<file path="src/rtl/restoring_divider_8_by_4.sv">
// ---------------------------------------------------------------------------
// restoring_divider_8_by_4
//
// Purpose:
//   Sequential unsigned restoring divider. It divides a DIVIDEND_W-bit
//   dividend by a DIVISOR_W-bit divisor, producing one quotient bit per clock
//   edge, and uses a start/busy/done handshake. It is the inverse of the
//   4-bit combinational multiplier: an 8-bit product divided by one factor
//   gives back the other factor.
//
// Ports:
//   clk          in   rising-edge clock
//   reset        in   asynchronous, active-high reset
//   start        in   request, sampled only while idle
//   dividend     in   [DIVIDEND_W-1:0] numerator, latched when start is accepted
//   divisor      in   [DIVISOR_W-1:0]  denominator, latched when start is accepted
//   busy         out  high while calculating and during the done cycle
//   done         out  one-cycle pulse; results are valid
//   quotient     out  [DIVIDEND_W-1:0] result, held until the next completion
//   remainder    out  [DIVISOR_W-1:0]  result, held until the next completion
//   div_by_zero  out  set with done when the divisor was 0, held like results
//
// Optional build macro:
//   DIVIDER_SELF_CHECK_EN - compiles a simulation-only checker that verifies
//   quotient*divisor + remainder == dividend and remainder < divisor (or the
//   divide-by-zero result pattern) on every done cycle. Undefined by default;
//   the datapath is identical either way.
// ---------------------------------------------------------------------------
module restoring_divider_8_by_4 #(
    parameter int DIVIDEND_W = 8,
    parameter int DIVISOR_W  = 4
) (
    input  logic                  clk,
    input  logic                  reset,
    input  logic                  start,
    input  logic [DIVIDEND_W-1:0] dividend,
    input  logic [DIVISOR_W-1:0]  divisor,
    output logic                  busy,
    output logic                  done,
    output logic [DIVIDEND_W-1:0] quotient,
    output logic [DIVISOR_W-1:0]  remainder,
    output logic                  div_by_zero
);

    localparam int CNT_W = (DIVIDEND_W > 1) ? $clog2(DIVIDEND_W) : 1;
    localparam logic [CNT_W-1:0] LAST_CNT = CNT_W'(DIVIDEND_W - 1);

    typedef enum logic [1:0] {
        ST_IDLE = 2'd0,
        ST_CALC = 2'd1,
        ST_DONE = 2'd2
    } state_t;

    state_t                state_q,     state_d;
    logic [DIVIDEND_W-1:0] qreg_q,      qreg_d;      // dividend shifting out, quotient shifting in
    logic [DIVISOR_W:0]    prem_q,      prem_d;      // partial remainder, one guard bit
    logic [DIVISOR_W-1:0]  dvsr_q,      dvsr_d;      // latched divisor
    logic [CNT_W-1:0]      cnt_q,       cnt_d;
    logic [DIVIDEND_W-1:0] quotient_q,  quotient_d;
    logic [DIVISOR_W-1:0]  remainder_q, remainder_d;
    logic                  dz_q,        dz_d;
    logic                  busy_q,      busy_d;
    logic                  done_q,      done_d;

    // One restoring step: bring down the next dividend bit, then try to
    // subtract. The guard bit lets the trial value reach 2*divisor-1.
    logic [DIVISOR_W:0] trial;
    logic [DIVISOR_W:0] diff;
    logic               qbit;

    assign trial = {prem_q[DIVISOR_W-1:0], qreg_q[DIVIDEND_W-1]};
    assign diff  = trial - {1'b0, dvsr_q};
    assign qbit  = (trial >= {1'b0, dvsr_q});

    always_comb begin
        state_d     = state_q;
        qreg_d      = qreg_q;
        prem_d      = prem_q;
        dvsr_d      = dvsr_q;
        cnt_d       = cnt_q;
        quotient_d  = quotient_q;
        remainder_d = remainder_q;
        dz_d        = dz_q;

        case (state_q)
            ST_IDLE: begin
                if (start) begin
                    if (divisor != '0) begin
                        qreg_d  = dividend;
                        dvsr_d  = divisor;
                        prem_d  = '0;
                        cnt_d   = '0;
                        state_d = ST_CALC;
                    end else begin
                        // Divide by zero completes immediately with a fixed pattern.
                        quotient_d  = '1;
                        remainder_d = '0;
                        dz_d        = 1'b1;
                        state_d     = ST_DONE;
                    end
                end
            end

            ST_CALC: begin
                prem_d = qbit ? diff : trial;
                qreg_d = {qreg_q[DIVIDEND_W-2:0], qbit};
                cnt_d  = cnt_q + 1'b1;
                if (cnt_q == LAST_CNT) begin
                    // After the final step the guard bit is always clear,
                    // since the partial remainder is below the divisor.
                    quotient_d  = {qreg_q[DIVIDEND_W-2:0], qbit};
                    remainder_d = prem_d[DIVISOR_W-1:0];
                    dz_d        = 1'b0;
                    state_d     = ST_DONE;
                end
            end

            ST_DONE: begin
                state_d = ST_IDLE;
            end

            default: begin
                state_d = ST_IDLE;
            end
        endcase

        // Handshake outputs are registered copies of the next state, so they
        // have no combinational path from start.
        busy_d = (state_d != ST_IDLE);
        done_d = (state_d == ST_DONE);
    end

    always_ff @(posedge clk or posedge reset) begin
        if (reset) begin
            state_q     <= ST_IDLE;
            qreg_q      <= '0;
            prem_q      <= '0;
            dvsr_q      <= '0;
            cnt_q       <= '0;
            quotient_q  <= '0;
            remainder_q <= '0;
            dz_q        <= 1'b0;
            busy_q      <= 1'b0;
            done_q      <= 1'b0;
        end else begin
            state_q     <= state_d;
            qreg_q      <= qreg_d;
            prem_q      <= prem_d;
            dvsr_q      <= dvsr_d;
            cnt_q       <= cnt_d;
            quotient_q  <= quotient_d;
            remainder_q <= remainder_d;
            dz_q        <= dz_d;
            busy_q      <= busy_d;
            done_q      <= done_d;
        end
    end

    assign busy        = busy_q;
    assign done        = done_q;
    assign quotient    = quotient_q;
    assign remainder   = remainder_q;
    assign div_by_zero = dz_q;

`ifdef DIVIDER_SELF_CHECK_EN
    // Shadow copies of the accepted operands; the working dividend register
    // is consumed by the shift, so the checker keeps its own.
    logic [DIVIDEND_W-1:0] chk_dividend_q;
    logic [DIVISOR_W-1:0]  chk_divisor_q;

    always_ff @(posedge clk or posedge reset) begin
        if (reset) begin
            chk_dividend_q <= '0;
            chk_divisor_q  <= '0;
        end else if (state_q == ST_IDLE && start) begin
            chk_dividend_q <= dividend;
            chk_divisor_q  <= divisor;
        end
    end

    always_ff @(posedge clk) begin
        if (!reset && done_q) begin
            if (dz_q) begin
                if (quotient_q != {DIVIDEND_W{1'b1}} || remainder_q != '0)
                    $error("divider self-check: %0d/0 gave q=%0d r=%0d",
                           chk_dividend_q, quotient_q, remainder_q);
            end else begin
                if ((int'(quotient_q) * int'(chk_divisor_q) + int'(remainder_q)
                        != int'(chk_dividend_q)) || (remainder_q >= chk_divisor_q))
                    $error("divider self-check: %0d/%0d gave q=%0d r=%0d",
                           chk_dividend_q, chk_divisor_q, quotient_q, remainder_q);
            end
        end
    end
`endif

endmodule

</file>
<file path="config.mk">
export PLATFORM = ihp-sg13g2
export DESIGN_NAME = restoring_divider_8_by_4
export DESIGN_NICKNAME = d
export VERILOG_FILES = /design/src/rtl/restoring_divider_8_by_4.sv
export SDC_FILE = /design/constraint.sdc
export NUM_CORES = 1
export LEC_CHECK = 0
export ABC_CLOCK_PERIOD_IN_PS = 1280
export BUFFER_PORTS_ARGS = -buffer_cell sg13g2_buf_1
export CAP_MARGIN = 15
export CORE_MARGIN = 18
export CORE_UTILIZATION = 50
export CTS_CLUSTER_SIZE = 8
export DETAILED_ROUTE_END_ITERATION = 10
export HOLD_SLACK_MARGIN = 0.05
export PLACE_DENSITY_LB_ADDON = 0.25
export SLEW_MARGIN = 10
export SYNTH_ARGS = -nofsm -noshare
export SYNTH_HDL_FRONTEND = slang
export SYNTH_SLANG_ARGS = --single-unit
</file>
<file path="constraint.sdc">
create_clock -name clk -period 1.28 [get_ports clk]
set_clock_uncertainty 0.05 [all_clocks]
set_input_delay 0.384 -clock clk [delete_from_list [all_inputs] [get_ports clk]]
set_output_delay 0.384 -clock clk [all_outputs]
set_load 0.01 [all_outputs]
</file>
# --- Word-level counts from Yosys, hierarchy flattened ---
# Cells that the tools add are included.
classes:
  addsub: 2
  n_mul: 0
  div_mod_pow: 0
  magnitude_cmp: 1
  n_eq_ne: 7
  shift: 0
  mux: 26
  n_bitwise: 0
  n_reduce_logical: 7
op_table:
  columns: ["operator", "n"]
  rows:
  - ["$mux W8", 5]
  - ["$pmux W8 S2", 2]
  - ["$mux W4", 6]
  - ["$pmux W4 S2", 2]
  - ["$ne A2 B2 Y1 const B", 4]
  - ["$mux W2", 3]
  - ["$mux W3", 2]
  - ["$pmux W3 S2", 1]
  - ["$reduce_and A3 Y1", 2]
  - ["$ge A5 B4 Y1", 1]
  - ["$pmux W2 S2", 1]
  - ["$reduce_and A4 Y1", 1]
  - ["$reduce_bool A2 Y1", 2]
  - ["$reduce_bool A4 Y1", 1]
  - ["$sub A4 B4 Y4", 1]
  - ["$add A3 B1 Y3 const B", 1]
  - ["$eq A3 B3 Y1 const B", 1]
  - ["$mux W1", 3]
  - ["$eq A2 B1 Y1 const B", 1]
  - ["$eq A2 B2 Y1 const B", 1]
  - ["$logic_not A2 Y1", 1]
  - ["$pmux W1 S2", 1]
totals:
  ff_bits: 36
  latch_bits: 0
  ramBits: 0
  romBits: 0
  n_memories: 0

# --- Depth between registers and ports, before layout ---
# Gate-level depths: netlist of the first run.
logic_depth:
  depth_word: 5
  depth_mapped: 7
  depth_no_buf: 6

# --- Worst setup path after synthesis of the first run ---
# Ideal clock, no wire load.
synth_path:
  path_type: "input -> register"
  start: "input port divisor[0]"
  end: "register remainder_q[3] (netlist: remainder[3])"
  setup_time_ns: 0.123
  arrival_time_ns: 1.123
  required_time_ns: 1.107
  path_slack_ns: -0.017
  stages: 4
  path_cell_list: "nor4_2 -> a22oi_1 -> nor2_2 -> mux2_2"
synth_via:
  elab_chain_len: 3
synth_lines:
  columns: ["item", "line", "rtl"]
  rows:
  - ["start: declaration", "37", "input logic [DIVISOR_W-1:0] divisor,"]
  - ["$reduce_bool A4 Y1", "88", "if (divisor != '0) begin"]
  - ["$ne A2 B2 Y1 (no line)", null, null]
  - ["$reduce_and A4 Y1 (no line)", null, null]
  - ["end signal: assignment", "152", "remainder_q <= remainder_d;"]
  - ["end: declaration", "60", "logic [DIVISOR_W-1:0] remainder_q, remainder_d;"]
# No other way between the ends.
# A chain may end at the register's enable or synchronous reset.

# --- Worst setup path after layout of the first run ---
layout_path:
  start: "register qreg_q[7]"
  end: "register remainder_q[3] (netlist: remainder[3])"
layout_via:
  elab_chain_len: 4
  word_cells_on_any_way: 5
  classes_between: "1 x add/sub; 1 x order compare; 3 x mux"
layout_lines:
  columns: ["item", "line", "rtl"]
  rows:
  - ["start: declaration", "55", "logic [DIVIDEND_W-1:0] qreg_q, qreg_d;"]
  - ["start signal: assignment", "147", "qreg_q <= qreg_d;"]
  - ["$sub A4 B4 Y4 / $ge A5 B4 Y1 (equally long branches)", "72, 73", null]
  - ["$mux W4 *", "105", "prem_d = qbit ? diff : trial;"]
  - ["$mux W4 *", "108", "if (cnt_q == LAST_CNT) begin"]
  - ["$pmux W4 S2 *", "85", "case (state_q)"]
# Mark *: on every way between the ends. The rest lies on a longest branch, timed or not. The select of a mux whose other input is x is not followed.

==> results.cfg, run 1 <==
[cts]
clock_tree.root_cell = sg13g2_buf_4
cts_tree = done
cts.sink_count = 35
htree_levels = 3
maximum_buffer_depth_of_the_clock_tree = 2
clk_transition_reported_paths_ns = 0.04
tritoncts.num_buffers = 9
holdBufCountCts = 0
insertion_delay_ns = 0.22
post_cts.repair.setup_buffers = 0

[global_routing]
global_route.usage.total_pct = 6.506
grt_pass1_wl_um = 9302
grt_max_degree = 9
via_count_of_the_first_global_routing_pass = 1491
antenna_found_initial = 0
overflow = 0

[detailed_routing]
dr.pass1.iters = 4
routed_via_density = 6.061
drc_errors = 0
post_drt_wl_per_cell_um = 22.98
route.vias.total = 1497
route.antenna.remaining_nets = 0
wl_um = 5675
drt_iter0_markers = 169

[critical_path]
category_of_the_critical_setup_timing_path = flop to flop
worstPathArrival_ns = 1.23
worstSetupEndpointType = flop
worstPathMaxFanout = 3
cp-start-kind = flop
critPathRequiredTime_ns = 1.34

[power]
power.static_leakage_nw = 155.2
irDropWorstVdd_mv = 11.62
power.density_cell_area_nw_per_um2 = 1155

[flow_run]
max_cap_violations = 0

[layout]
final_cells = 247
area_delta_synth_final_pct = 18.11
fillers = 330
fraction_of_layout_cells_with_a_size_suffix_above_1_pct = 9.717
layout_net_count = 259
num_antenna_cells = 0
multi_input_area_um2 = 1241
seq_area_um2 = 1715

[synthesis]
leading_cell_type_by_number_of_instances_after_synthesis = sg13g2_o21ai_1
synthTopCellsByArea = sg13g2_dfrbpq_1, sg13g2_o21ai_1, sg13g2_a21oi_1
combined_area_of_all_synthesized_cells_um2 = 3115
postSynthNetCount = 198
synthesis.area_per_instance_um2 = 17.02
synthDistinctLibCells = 29
area_share_of_the_leading_cell_type_in_the_synthesized_netlist_pct = 55.04
yosys_most_used_dff = sg13g2_dfrbpq_1
postSynthCellCount = 183
list_of_most_frequent_post_synthesis_cells = sg13g2_o21ai_1, sg13g2_dfrbpq_1, sg13g2_a21oi_1, sg13g2_inv_1, sg13g2_nor2_1
synth_seq_area_share_pct = 55.04
netlist.top_cell.by_area = sg13g2_dfrbpq_1
synth_seq_cells = 35
synthesis.yosys.warnings = 1

[timing]
max_slew_headroom_at_the_worst_pin_pct = 90.90
fin_setup_tns_ns = 0
setup_viol = 0
finalCritPeriodShare_pct = 91.91
unrepaired_setup_endpoints_after_global_routing = no
fmax_ghz = 0.8500
timing.final.crit_period_ns = 1.176
final-max-slew-violation-count = 0
timing.final.hold_violations = 0
tightestPinTransition_ns = 0.2282
number_of_max_fanout_violations_in_the_final_report = 0

[place]
detailed_place_hpwl_um = 4442
total_placed_cells_including_tap_cells = 233
io_buffer_count = 29
place_congestion = 0.5040

[min_path]
timing.hold.worst.class = flop to flop

[floorplanning]
row_count = 20
initial_core_util_pct = 52.67
die-width_um = 114.9
design.portCount = 30
design.core.area_um2 = 5915
tapCellCount = 0
die_area_um2 = 13210
die_h_um = 114.9

[run_status]
result_of_the_run = complete, no violations
-- worst max-delay path: stages (launching register included) --
cell,delay (ns)
sg13g2_dfrbpq_1,0.21
sg13g2_nor2b_1,0.13
sg13g2_a221oi_1,0.14
sg13g2_a21oi_1,0.15
sg13g2_or4_1,0.12
sg13g2_nand3b_1,0.11
sg13g2_mux2_2,0.16
-- layout by cell type (no fill, tap or decap), drive strengths merged --
cell type	instances
a21o	4
a21oi	23
a221oi	1
a22oi	1
and2	7
and3	3
buf	66
dfrbpq	35
inv	21
mux2	4
nand2	9
nand2b	3
nand3	3
nand3b	1
nand4	1
nor2	14
nor2b	4
nor4	4
o21ai	37
or3	1
or4	1
xnor2	4
-- timing repair --
item                                    in CTS  in global routing
endpoints found under the hold margin        0                  0
resized for setup                            0                  0
endpoints found under the setup margin       0                  1
-- power by group --
group | total, mW | switching [mW] | internal, mW
clock | 0.526 | 0.257 | 0.269
combinational | 1.30 | 0.726 | 0.577
sequential | 2.42 | 0.241 | 2.18
-- metrics by stage --
step / power, mW / instance area, µm² / hold WS, ns / setup WS [ns] / util (%)
2_1_floorplan: 3.287 / 3115 / 0.2246 / -0.01658 / -
3_3_place_gp: 3.683 / 3522 / 0.2346 / -0.02025 / 59.54
3_5_place_dp: 3.741 / 3522 / 0.2386 / -0.08424 / 59.54
4_1_cts: 4.276 / 3680 / 0.2517 / 0.1159 / 62.21
5_1_grt: 4.528 / 3680 / 0.2626 / 0.006774 / 62.21
6_report: 4.251 / 3680 / 0.2485 / 0.1036 / 62.21
-- state kept, by name, summed over array words and instances, names as in the netlist --
| register | flops |
|---|---|
| qreg_q | 8 |
| quotient | 8 |
| dvsr_q | 4 |
| prem_q | 4 |
| remainder | 4 |
| cnt_q | 3 |
| busy | 1 |
| div_by_zero | 1 |
| done | 1 |
| state_q | 1 |
-- final cells by class --
type | count | area share [%]
flip-flops and latches | 35 | 46.60
multi-input cells | 125 | 33.73
repair buffers | 57 | 13.02
clock buffers | 9 | 3.550
inverters | 16 | 2.367
clock inverters | 5 | 0.7396
-- worst paths after layout --
check / from / cells past startpoint / slack, ns / to
max in group asynchronous: reset / 4 / 0.41 / qreg_q[1]
worst min register to register: quotient[2] / 2 / 0.25 / quotient[2]
worst max-delay path: qreg_q[7] / 6 / 0.10 / remainder[3]
worst max register to register: qreg_q[7] / 6 / 0.10 / remainder[3]
min in group asynchronous: reset / 2 / 0.45 / cnt_q[0]
worst min-delay path: quotient[2] / 2 / 0.25 / quotient[2]
-- cell families (layout without fill, tap and decap cells) --
group	count (synthesis)	after routing	share of synthesized area [%]
and+or+nand+nor	51	51	15.49
DFF	35	35	55.04
muxes	4	4	2.388
AOI/OAI and AO/OA	66	66	20.09
buffers and inverters	23	87	5.125
xor gates and xnor gates	4	4	1.864
-- metal layers --
metal | share of wire (%) | global-route usage, % | vias up | wire length (µm)
Metal4 | 2.9 | 0.1099 | 2 | 165
Metal1 | - | - | 786 | -
Metal5 | 0.070 | 0 | - | 4
Metal3 | 41 | 9.224 | 34 | 2315
Metal2 | 56 | 17.74 | 675 | 3190
Note: power is estimated with default switching activity, not from simulation.
==> run 2: changes to the inputs <==
--- a/config.mk
+++ b/config.mk
@@ -8,7 +8,6 @@
 export ABC_CLOCK_PERIOD_IN_PS = 1280
 export BUFFER_PORTS_ARGS = -buffer_cell sg13g2_buf_1
 export CAP_MARGIN = 15
-export CORE_MARGIN = 18
 export CORE_UTILIZATION = 50
 export CTS_CLUSTER_SIZE = 8
 export DETAILED_ROUTE_END_ITERATION = 10
==> constraint.sdc (replaced) <==
create_clock -name clk -period 1.28 [get_ports clk]
set_clock_uncertainty 0.05 [all_clocks]
set_input_delay 0.32 -clock clk [delete_from_list [all_inputs] [get_ports clk]]
set_output_delay 0.32 -clock clk [all_outputs]
set_load 0.01 [all_outputs]
==> run 2 against run 1 <==
Compared with the run above:
- die area down 1.7%
- hold slack got worse by 0.024 ns
- critical endpoint unchanged
- maximum frequency is essentially flat
- sequential power about the same
- combinational power about the same
==> results.cfg, run 2 (synthesized netlist as in run 1, its figures left out) <==
[run_status]
result_of_the_run = complete, no violations

[floorplanning]
die_area_um2 = 12980
initial_core_util_pct = 52.67
die_h_um = 113.9
design.portCount = 30
tapCellCount = 0
design.core.area_um2 = 5915
die-width_um = 113.9
row_count = 20

[timing]
fmax_ghz = 0.8504
timing.final.hold_violations = 0
min_hold_slack_ns = 0.2244
final-max-slew-violation-count = 0
max_slew_headroom_at_the_worst_pin_pct = 91.34
number_of_max_fanout_violations_in_the_final_report = 0
finalCritPeriodShare_pct = 91.87
unrepaired_setup_endpoints_after_global_routing = no
setup_viol = 0
tightestPinTransition_ns = 0.2171
setup_ws_ns = 0.1040
timing.final.crit_period_ns = 1.176

[global_routing]
globalRoutemetal3Util_pct = 9.099
grt_max_degree = 9
antenna_found_initial = 0
global_route.usage.total_pct = 6.371
overflow = 0
via_count_of_the_first_global_routing_pass = 1459
grt.metal4_usage_pct = 0.1119
groute.layer.metal2.usage_pct = 17.28
grt.busiest_layer = Metal2
grt_pass1_wl_um = 8870

[layout]
layout_net_count = 253
area_delta_synth_final_pct = 16.42
final_cell_mix = sg13g2_buf_1, sg13g2_o21ai_1, sg13g2_dfrbpq_1
num_antenna_cells = 0
final_cells = 241
fillers = 317
layout_commonest_cell = sg13g2_buf_1
fraction_of_layout_cells_with_a_size_suffix_above_1_pct = 11.20

[cts]
tritoncts.num_buffers = 9
maximum_buffer_depth_of_the_clock_tree = 2
cts.sink_count = 35
htree_levels = 3
clk_transition_reported_paths_ns = 0.04
insertion_delay_ns = 0.22
holdBufCountCts = 0
post_cts_resized = 0
post_cts.repair.setup_buffers = 0
clock_tree.root_cell = sg13g2_buf_4
cts_tree = done

[critical_path]
cp_cell_sequence = nand2b_1 -> a221oi_1 -> a21oi_1 -> nor4_1 -> nand3b_1 -> mux2_2
worstSetupEndpointType = flop
worstPathMaxFanout = 6
crit_path_max_incr_delay_ns = 0.24
category_of_the_critical_setup_timing_path = flop to flop
critPathRequiredTime_ns = 1.34
path_delay_family = simple AND/OR/NAND/NOR gates
cp-start-kind = flop
crit_path_top_delay_cell = sg13g2_dfrbpq_1
worstPathArrival_ns = 1.23
crit_buf_inv = 0

[place]
place_congestion = 0.4947
total_placed_cells_including_tap_cells = 227
post-place-ws_ns = -0.07346
io_buffer_count = 29
detailed_place_hpwl_um = 4414

[detailed_routing]
route.antenna.remaining_nets = 0
routed_via_density = 5.959
route.vias.total = 1436
drt_iter0_markers = 123
dr.pass1.iters = 4
drc_errors = 0
post_drt_wl_per_cell_um = 22.91
wl_um = 5521

[flow_run]
max_cap_violations = 0

[power]
p_total_mw = 4.281
power.static_leakage_nw = 160.9
irDropWorstVdd_mv = 6.555
power.density_cell_area_nw_per_um2 = 1180

[min_path]
timing.hold.worst.class = input port to flop
run 2: changes by cell type in the layout (fill, tap and decap cells not counted):
cell          delta
sg13g2_buf_2     +4
sg13g2_buf_1     -9
sg13g2_buf_8     -1
run 2: layout make-up:
type	count	area (µm²)	area share [%]
clock buffers	9	130.6	3.602
clock inverters	5	27.22	0.7504
inverters	16	87.09	2.401
multi-input cells	125	1241	34.22
flip-flops and latches	35	1715	47.27
repair buffers	51	426.4	11.76
run 2: worst paths after layout:
check	from	to	slack, ns	depth (start not counted)
min in group asynchronous	reset	qreg_q[7]	0.38	2
setup reg to reg	prem_q[0]	remainder[3]	0.10	6
setup / recovery	prem_q[0]	remainder[3]	0.10	6
hold / removal	divisor[2]	dvsr_q[2]	0.22	3
max in group asynchronous	reset	remainder[2]	0.56	3
hold reg to reg	quotient[2]	quotient[2]	0.25	2
run 2: worst reg2reg max path, stage by stage, from the launching register on:
cell and delay (ns):
sg13g2_dfrbpq_1 0.24, sg13g2_nand2b_1 0.10, sg13g2_a221oi_1 0.18, sg13g2_a21oi_1 0.11, sg13g2_nor4_1 0.15, sg13g2_nand3b_1 0.13, sg13g2_mux2_2 0.11
run 2: per-layer routing:
layer | wire length, µm | part of all wire (%) | up-vias
Metal5 | 0 | 0 | -
Metal4 | 137 | 2.5 | 0
Metal3 | 2216 | 40 | 29
Metal2 | 3167 | 57 | 636
Metal1 | - | - | 771
run 2: through the flow:
step                      area, µm²  setup TNS (ns)  utilization (%)
after floorplan                3115               0                -
after global placement         3469        -0.02549            58.65
after detailed placement       3469         -0.5407            58.65
after CTS                      3627               0            61.32
after global routing           3627               0            61.32
final                          3627               0            61.32
run 2: report_power, final:
part           switching, mW  total (mW)  internal [mW]
sequential             0.241        2.42           2.18
clock                  0.260       0.529          0.269
combinational          0.725        1.33          0.605
==> run 3: changes to the inputs <==
--- a/config.mk
+++ b/config.mk
@@ -13,6 +13,7 @@
 export DETAILED_ROUTE_END_ITERATION = 10
 export HOLD_SLACK_MARGIN = 0.05
 export PLACE_DENSITY_LB_ADDON = 0.25
+export SETUP_SLACK_MARGIN = 0.2
 export SLEW_MARGIN = 10
 export SYNTH_ARGS = -nofsm -noshare
 export SYNTH_HDL_FRONTEND = slang
==> run 3 against run 2 <==
Compared with the run above:
- cell area rose by 7.9%
- maximum frequency grew 1.0%
- critical endpoint unchanged
- global-route usage increased by 0.29 points
- combinational power increased by 18%
- routed wire length grew 7.7%
- highest routed layer is now Metal5
- largest power group unchanged
==> results.cfg, run 3 (synthesized netlist as in run 1, its figures left out) <==
[global_routing]
grt_pass1_wl_um = 9302
overflow = 0
antenna_found_initial = 0
via_count_of_the_first_global_routing_pass = 1563
grt_max_degree = 9
global_route.usage.total_pct = 6.662

[timing]
finalCritPeriodShare_pct = 90.95
max_slew_headroom_at_the_worst_pin_pct = 87.71
number_of_max_fanout_violations_in_the_final_report = 0
timing.final.crit_period_ns = 1.164
unrepaired_setup_endpoints_after_global_routing = yes
setup_ws_ns = 0.1158
setup_viol = 0
timing.final.hold_violations = 0
final-max-slew-violation-count = 0
tightestPinTransition_ns = 0.3083
fmax_ghz = 0.8590

[critical_path]
worstSetupEndpointType = flop
worstPathMaxFanout = 4
endpoint_of_the_most_critical_register_to_register_path = remainder[3]
category_of_the_critical_setup_timing_path = flop to flop
cp-start-kind = flop
reg2reg_setup_slack_ns = 0.12
worstPathArrival_ns = 1.22
worstRegToRegCells = 7
rr_startpoint = dvsr_q[1]
critPathRequiredTime_ns = 1.34

[cts]
clk_transition_reported_paths_ns = 0.04
maximum_buffer_depth_of_the_clock_tree = 2
htree_levels = 3
clock_tree.root_cell = sg13g2_buf_4
cts.sink_count = 35
insertion_delay_ns = 0.22
tritoncts.num_buffers = 9
cts_tree = done
holdBufCountCts = 0

[layout]
fraction_of_layout_cells_with_a_size_suffix_above_1_pct = 19.07
final_design_area_no_fill_um2 = 3912
layout_commonest_cell = sg13g2_buf_1
final_cell_mix = sg13g2_buf_1, sg13g2_o21ai_1, sg13g2_dfrbpq_1
area_delta_synth_final_pct = 25.57
num_antenna_cells = 0
layout_net_count = 269

[detailed_routing]
routed_via_density = 6.012
drc_errors = 0
route.vias.total = 1545
post_drt_wl_per_cell_um = 23.14
route.antenna.remaining_nets = 0
wl_um = 5946
drt_iter0_markers = 193
dr.pass1.iters = 4

[floorplanning]
die_h_um = 113.9
die_area_um2 = 12980
initial_core_util_pct = 52.67
design.portCount = 30
tapCellCount = 0
row_count = 20
design.core.area_um2 = 5915
die-width_um = 113.9

[min_path]
hold_path_depth = 3
timing.hold.worst.start = divisor[0]
timing.hold.worst.class = input port to flop
worstHoldEndpoint = dvsr_q[0]

[power]
pwr-share-comb_pct = 34.4
internal-power_mw = 3.227
power_frac_clock_pct = 11.6
power_switching_mw = 1.321
power.density_cell_area_nw_per_um2 = 1163
power.static_leakage_nw = 146.6
swShare_pct = 29.05
power.share.sequential_pct = 54.0
irDropWorstVdd_mv = 8.350

[place]
post-place-ws_ns = -0.01273
io_buffer_count = 29
detailed_place_hpwl_um = 4379
detailed_place.area_um2 = 3469
place_congestion = 0.5018

[flow_run]
max_cap_violations = 0

[run_status]
result_of_the_run = complete, no violations
-- run 3: cell count changes in the layout (fill, tap and decap cells not counted), moves of 5 or more --
cell,change
sg13g2_buf_1,+15
sg13g2_buf_2,-5
sg13g2_buf_8,+5
sg13g2_dfrbpq_1,-10
sg13g2_dfrbpq_2,+10
-- run 3: timing repair --
| item | in CTS | in global routing |
|---|---|---|
| gates resized for setup | 8 | 25 |
| setup buffers | 9 | 7 |
| endpoints found under the setup margin | 26 | 27 |
| cloned | 0 | 0 |
| pin swaps | 6 | 11 |
-- run 3: stage by stage --
step                      utilization [%]  TNS (ns)  cells  hold WS (ns)  total power, mW
after floorplan                         -         0    183        0.2247            3.311
after global placement              58.65         0    227        0.2370            3.714
after detailed placement            58.65  -0.05342    227        0.2412            3.779
after CTS                           62.85         0    250        0.2185            4.390
after global routing                66.14         0    257        0.2086            4.819
final                               66.14         0    257        0.2253            4.548
-- run 3: area by class of cell --
type	instances	area, µm²
flip-flops and latches	35	1733
multi-input cells	125	1277
fillers	309	2003
inverters	16	90.72
clock inverters	5	27.22
repair buffers	67	653.2
clock buffers	9	130.6
-- run 3: worst max-delay path by stage --
stage	startpoint	end	depth (start not counted)	slack (ns)
floorplan	divisor[0]	remainder[3]	4	0.05
global placement	divisor[0]	quotient[6]	7	0.008
detailed placement	divisor[0]	quotient[1]	7	-0.01
CTS	dvsr_q[1]	remainder[3]	7	0.12
global route	dvsr_q[1]	remainder[0]	6	0.04
finish	dvsr_q[1]	remainder[3]	7	0.12
-- run 3: power by group through the flow --
stage | Sequential, mW | Clock (mW) | Combinational [mW]
after floorplan | 2.42 | 0 | 0.887
after global placement | 2.42 | 0 | 1.29
after detailed placement | 2.44 | 0 | 1.33
after CTS | 2.44 | 0.538 | 1.41
after global routing | 2.50 | 0.584 | 1.73
final | 2.46 | 0.526 | 1.57
-- run 3: critical path, cell delays in order (launching register included) --
cell             delay [ns]
sg13g2_dfrbpq_2        0.20
sg13g2_nand2b_1        0.10
sg13g2_a221oi_1        0.19
sg13g2_buf_1           0.12
sg13g2_a21oi_2         0.04
sg13g2_or4_1           0.17
sg13g2_nand3b_1        0.06
sg13g2_mux2_2          0.10
-- run 3: metal layers --
layer	GRT usage (%)	routed length [µm]	share of wire, %	vias up
Metal2	18.17	3431	58	695
Metal1	-	-	-	807
Metal4	0	198	3.3	2
Metal3	9.525	2309	39	41
Metal5	0	7	0.12	-
